[src/rtl/gpio_apb_master_if.sv]
// APB bus bundle between gpio_apb_master and the GPIO core register port.
// The master modport drives the request side; the slave modport answers it.
interface gpio_apb_master_if #(
  parameter int ADDR_W = 32,
  parameter int DATA_W = 32
);
  logic [ADDR_W-1:0] paddr;
  logic              psel;
  logic              penable;
  logic              pwrite;
  logic [DATA_W-1:0] pwdata;
  logic [DATA_W-1:0] prdata;
  logic              pready;
  logic              pslverr;

  modport master (
    output paddr, psel, penable, pwrite, pwdata,
    input  prdata, pready, pslverr
  );

  modport slave (
    input  paddr, psel, penable, pwrite, pwdata,
    output prdata, pready, pslverr
  );
endinterface

[src/rtl/gpio_apb_master.sv]
// Single-transfer APB initiator for the GPIO register port: turns one valid/ready
// command into a SETUP/ACCESS pair and returns one response with error/timeout status.
module gpio_apb_master #(
  parameter int ADDR_W  = 32,
  parameter int DATA_W  = 32,
  parameter int TIMEOUT = 16
) (
  input  logic              sys_clk,
  input  logic              sys_rst,
  input  logic              cmd_valid,
  output logic              cmd_ready,
  input  logic              cmd_write,
  input  logic [ADDR_W-1:0] cmd_addr,
  input  logic [DATA_W-1:0] cmd_wdata,
  output logic              rsp_valid,
  input  logic              rsp_ready,
  output logic [DATA_W-1:0] rsp_rdata,
  output logic              rsp_err,
  output logic              rsp_timeout,
  output logic              busy,
  gpio_apb_master_if.master apb
);

  typedef enum logic [1:0] {IDLE, SETUP, ACCESS, RESP} state_t;

  // Counter must hold TIMEOUT; a zero TIMEOUT still needs one bit to exist.
  localparam int                CNT_W   = (TIMEOUT > 0) ? $clog2(TIMEOUT + 1) : 1;
  localparam logic [CNT_W-1:0]  TO_LAST = CNT_W'((TIMEOUT > 0) ? TIMEOUT - 1 : 0);
  localparam logic [CNT_W-1:0]  CNT_MAX = '1;

  state_t           state;
  logic [CNT_W-1:0] wait_cnt;

  // NOTE: every register here is assigned with <= so all updates in a cycle see
  // the pre-edge values; blocking assignments would make ordering matter.
  always_ff @(posedge sys_clk or negedge sys_rst) begin
    if (!sys_rst) begin
      state       <= IDLE;
      wait_cnt    <= '0;
      cmd_ready   <= 1'b1;
      busy        <= 1'b0;
      rsp_valid   <= 1'b0;
      rsp_rdata   <= '0;
      rsp_err     <= 1'b0;
      rsp_timeout <= 1'b0;
      apb.paddr   <= '0;
      apb.psel    <= 1'b0;
      apb.penable <= 1'b0;
      apb.pwrite  <= 1'b0;
      apb.pwdata  <= '0;
    end else begin
      case (state)
        IDLE: begin
          if (cmd_valid) begin
            cmd_ready  <= 1'b0;
            busy       <= 1'b1;
            wait_cnt   <= '0;
            apb.paddr  <= cmd_addr;
            apb.pwrite <= cmd_write;
            apb.pwdata <= cmd_wdata;
            if (cmd_addr[1:0] == 2'b00) begin
              state    <= SETUP;
              apb.psel <= 1'b1;
            end else begin
              // Misaligned: report an error without touching the bus.
              state       <= RESP;
              rsp_valid   <= 1'b1;
              rsp_err     <= 1'b1;
              rsp_timeout <= 1'b0;
              rsp_rdata   <= '0;
            end
          end
        end

        SETUP: begin
          state       <= ACCESS;
          apb.penable <= 1'b1;
        end

        ACCESS: begin
          if (apb.pready) begin
            state       <= RESP;
            apb.psel    <= 1'b0;
            apb.penable <= 1'b0;
            rsp_valid   <= 1'b1;
            rsp_err     <= apb.pslverr;
            rsp_timeout <= 1'b0;
            rsp_rdata   <= (!apb.pwrite && !apb.pslverr) ? apb.prdata : '0;
          end else begin
            if (wait_cnt != CNT_MAX) wait_cnt <= wait_cnt + 1'b1;
            // Abort on the TIMEOUT-th consecutive stalled ACCESS cycle.
            if (TIMEOUT != 0 && wait_cnt == TO_LAST) begin
              state       <= RESP;
              apb.psel    <= 1'b0;
              apb.penable <= 1'b0;
              rsp_valid   <= 1'b1;
              rsp_err     <= 1'b1;
              rsp_timeout <= 1'b1;
              rsp_rdata   <= '0;
            end
          end
        end

        RESP: begin
          if (rsp_ready) begin
            state     <= IDLE;
            rsp_valid <= 1'b0;
            wait_cnt  <= '0;
            cmd_ready <= 1'b1;
            busy      <= 1'b0;
          end
        end

        default: state <= IDLE;
      endcase
    end
  end

endmodule

[src/flat_wrapper.sv]
// flat-port wrapper written by rule: the top's interface ports become plain ports
module gpio_apb_master_flat 
#(
  parameter int ADDR_W  = 32,
  parameter int DATA_W  = 32,
  parameter int TIMEOUT = 16
)
  (sys_clk, sys_rst, cmd_valid, cmd_ready, cmd_write, cmd_addr, cmd_wdata, rsp_valid, rsp_ready, rsp_rdata, rsp_err, rsp_timeout, busy, apb_paddr, apb_psel, apb_penable, apb_pwrite, apb_pwdata, apb_prdata, apb_pready, apb_pslverr);
  gpio_apb_master_if #(.ADDR_W(ADDR_W), .DATA_W(DATA_W)) apb_i ();
  input  logic sys_clk;
  input  logic sys_rst;
  input  logic cmd_valid;
  output logic cmd_ready;
  input  logic cmd_write;
  input  logic [ADDR_W-1:0] cmd_addr;
  input  logic [DATA_W-1:0] cmd_wdata;
  output logic rsp_valid;
  input  logic rsp_ready;
  output logic [DATA_W-1:0] rsp_rdata;
  output logic rsp_err;
  output logic rsp_timeout;
  output logic busy;
  output wire logic [$bits(apb_i.paddr)-1:0] apb_paddr;
  output wire logic [$bits(apb_i.psel)-1:0] apb_psel;
  output wire logic [$bits(apb_i.penable)-1:0] apb_penable;
  output wire logic [$bits(apb_i.pwrite)-1:0] apb_pwrite;
  output wire logic [$bits(apb_i.pwdata)-1:0] apb_pwdata;
  input wire logic [$bits(apb_i.prdata)-1:0] apb_prdata;
  input wire logic [$bits(apb_i.pready)-1:0] apb_pready;
  input wire logic [$bits(apb_i.pslverr)-1:0] apb_pslverr;
  assign apb_paddr = apb_i.paddr;
  assign apb_psel = apb_i.psel;
  assign apb_penable = apb_i.penable;
  assign apb_pwrite = apb_i.pwrite;
  assign apb_pwdata = apb_i.pwdata;
  assign apb_i.prdata = apb_prdata;
  assign apb_i.pready = apb_pready;
  assign apb_i.pslverr = apb_pslverr;
  gpio_apb_master #(.ADDR_W(ADDR_W), .DATA_W(DATA_W), .TIMEOUT(TIMEOUT)) u_core (.sys_clk(sys_clk), .sys_rst(sys_rst), .cmd_valid(cmd_valid), .cmd_ready(cmd_ready), .cmd_write(cmd_write), .cmd_addr(cmd_addr), .cmd_wdata(cmd_wdata), .rsp_valid(rsp_valid), .rsp_ready(rsp_ready), .rsp_rdata(rsp_rdata), .rsp_err(rsp_err), .rsp_timeout(rsp_timeout), .busy(busy), .apb(apb_i));
endmodule
[config.mk]
export PLATFORM = ihp-sg13g2
export DESIGN_NAME = gpio_apb_master_flat
export DESIGN_NICKNAME = d
export VERILOG_FILES = /design/src/rtl/gpio_apb_master_if.sv /design/src/rtl/gpio_apb_master.sv /design/src/flat_wrapper.sv
export SDC_FILE = /design/constraint.sdc
export NUM_CORES = 1
export LEC_CHECK = 0
export ABC_AREA = 1
export BUFFER_PORTS_ARGS = -buffer_cell sg13g2_buf_2
export CELL_PAD_IN_SITES_DETAIL_PLACEMENT = 0
export CELL_PAD_IN_SITES_GLOBAL_PLACEMENT = 1
export CORE_AREA = 24 24 167 170
export DETAILED_ROUTE_END_ITERATION = 6
export DIE_AREA = 0 0 191 194
export PLACE_DENSITY_LB_ADDON = 0.1
export SLEW_MARGIN = 40
export SYNTH_ARGS = -nofsm -noshare
export SYNTH_HDL_FRONTEND = slang
export SYNTH_SLANG_ARGS = --single-unit
[constraint.sdc]
create_clock -name sys_clk -period 3.3 [get_ports sys_clk]
set_clock_uncertainty 0.15 [all_clocks]
set_input_delay 0.66 -clock sys_clk [delete_from_list [all_inputs] [get_ports sys_clk]]
set_output_delay 0.66 -clock sys_clk [all_outputs]
set_load 0.05 [all_outputs]
==> metrics.txt <==
status=finished with violations; violations in the final reports=fanout limit; sequential fraction of the synthesis area=0.634; Synth top area share=0.634; first-pass GRT wire length=28.3 mm; share of cells above drive strength 1=0.530; ANT cells=0; crit-path max FO=8; CTS tree=done; initial antenna violation count=0; CP Class=in -> reg; Worst EP arrival=1930 ps; area share of xor/xnor cells in the synthesized design=0; DR pass1 iterations=4; CTS Sinks=111; DIE WIDTH=191 um; I/O pins=207; Setup crit start kind=input port; power per cell area=539 mW/mm2; mean post-synth cell area=23.5 um2; setup tns final=0 ps; Clk pin slew, worst setup/hold paths=30 ps; post-CTS sizing=0; largest net degree at the start of global routing=17; Cell Int Power=0.00403 W; Peak VDD IR=3370 uV; number of CTS-inserted buffers=17; clock latency on the worst-skew pair=290 ps; drt wl/cell=32.2 um; routability cong.=0.588; # hold bufs at CTS=0; Tapcells=0; vias in the first global route=3740; die height=194 um; RSZ-0062 raised after global routing=no; Core Area=0.0199 mm2; final hold vios=0; GRT overflow=0; Slew @ Worst Pin=274 ps; # H-tree levels=4; site row count=37; post-CTS setup buffers=0; Starting Density=0.430; max-slew violation count=0; Vias=3255; post-route Metal2 wirelength=10.2 mm; Clock Root Buffer=buf_8; # DRC=0; number of synthesized register bits=111; port buffer count=206; Die Area=0.0371 mm2; HP Class=reg -> reg; GR Util All Layers=0.0708; hpwl dp=16.5 mm; fmax=523 MHz; slew margin rel.=0.891; synthesized instance count=365; Leak=634 nW; Synth Warn #=1; complex-gate fraction of the synthesized area=0.0190; final critical-path share of the clock period=0.579; clock power share=0.181; Sw Share=0.331; Max clock buf depth=2; max-fanout violation count=1; Syn Nets=468; post-synth top area cell=dfrbpq_1; largest cells by area after synthesis=dfrbpq_1, mux2_1, nand2_2; Final Routed Wirelength=19.7 mm; Net Sw Power=0.00199 W; routed wl Metal3=9.40 mm; Max Cap Viol=0; WL Metal4=48 um; vias per cell=5.33; nets@finish=715; Simple-Gate Fraction of Synth Area=0.169; Cell Area, Synth=0.00858 mm2; Gate power share=0.352; final setup fails=0; Worst EP required=3320 ps; pre-CTS WS=1080 ps; largest family of logic cells by synthesized area=simple AND/OR/NAND/NOR gates; P&R area growth vs syn=30.3%; power share of the sequential group=0.467; CP Capture Type=register; final worst setup slack=1390 ps; Detail Route Antenna Nets=0; Synth cell types=25; DRT iter0 DRCs=163; Min Hold Slack=135 ps; post-synthesis mux area share=0.133; crit path time final=1910 ps
worst max-delay path: stages:
cell and delay (ps):
buf_2 60, nor3_1 190, inv_1 110, nand4_1 110, buf_1 200, buf_1 220
buf_1 260, nand2_2 90, nand2_2 40
per-layer routing:
metal | up-vias | global-route usage | share of wire
Metal1 | 1775 | - | -
Metal3 | 12 | 0.120 | 0.48
Metal5 | - | 0 | 0
Metal2 | 1468 | 0.169 | 0.52
Metal4 | 0 | 0 | 0.0024
cell usage in the layout, fill, tap and decap left out, drive strengths merged, types with 4 or more instances in the layout:
master / n
nor2: 9
dfrbpq: 111
mux2: 63
buf: 260
o21ai: 12
a21oi: 6
nor2b: 4
inv: 14
nand3: 5
nand2: 117
through the flow:
stage	utilization	area, um2	total power [W]	cells
CTS	0.560	11200	0.00609	611
global route	0.560	11200	0.00628	611
detailed placement	0.523	10400	0.00498	593
finish	0.560	11200	0.00602	611
global placement	0.523	10400	0.00496	593
floorplan	-	8580	0.00438	365
cells in the mapped netlist:
master and n:
nor3_2 1, nor3_1 1, nand2b_1 1, buf_1 6, nor2b_2 2, inv_4 2, buf_4 1, dfrbpq_1 111
nand3_1 5, a21oi_1 6, mux2_1 63, and2_1 1, nor2_1 6, nand2b_2 1, nand2_2 91, o21ai_1 12
inv_1 11, buf_8 4, nor2_2 3, buf_16 3, nand4_1 3, nand2_1 26, or2_1 2, nor2b_1 2
buf_2 1
cell type report:
cell class	instances	area [um2]
sequential	111	5440
clock buffer	17	749
clock inverter	1	5.44
multi-input combinational	226	2760
inverter	13	81.6
timing repair buffer	243	2140
fill	1062	8770
worst paths after layout:
| kind | cells past startpoint | startpoint | endpoint | slack, ps |
|---|---|---|---|---|
| setup / recovery | 9 | cmd_valid | u_core.rsp_rdata[13] | 1390 |
| hold / removal | 2 | u_core.rsp_rdata[2] | u_core.rsp_rdata[2] | 130 |
| setup reg to reg | 11 | u_core.state[1] | u_core.rsp_rdata[13] | 1420 |
| hold reg to reg | 2 | u_core.rsp_rdata[2] | u_core.rsp_rdata[2] | 130 |
| max in group asynchronous | 4 | sys_rst | u_core.apb.paddr[1] | 1810 |
| min in group asynchronous | 1 | sys_rst | u_core.apb.paddr[29] | 450 |
sequential cells by signal, indices dropped and copies added (netlist names):
name / cells
u_core.apb.paddr: 32
u_core.apb.penable: 1
u_core.apb.psel: 1
u_core.apb.pwdata: 32
u_core.apb.pwrite: 1
u_core.busy: 1
u_core.cmd_ready: 1
u_core.rsp_err: 1
u_core.rsp_rdata: 32
u_core.rsp_timeout: 1
u_core.rsp_valid: 1
u_core.state: 2
u_core.wait_cnt: 5
power groups by stage:
stage / combinational, W / sequential, W / clock [W]
3_3_place_gp: 0.00214 / 0.00282 / 0
2_1_floorplan: 0.000711 / 0.00367 / 0
5_1_grt: 0.00225 / 0.00286 / 0.00117
6_report: 0.00212 / 0.00281 / 0.00109
3_5_place_dp: 0.00215 / 0.00283 / 0
4_1_cts: 0.00215 / 0.00282 / 0.00112
logic make-up after synthesis:
logic type | Yosys count
simple gates | 145
flops | 111
mux | 63
buf+inv | 28
compound gates | 18
Note: power is estimated with default switching activity, not from simulation.
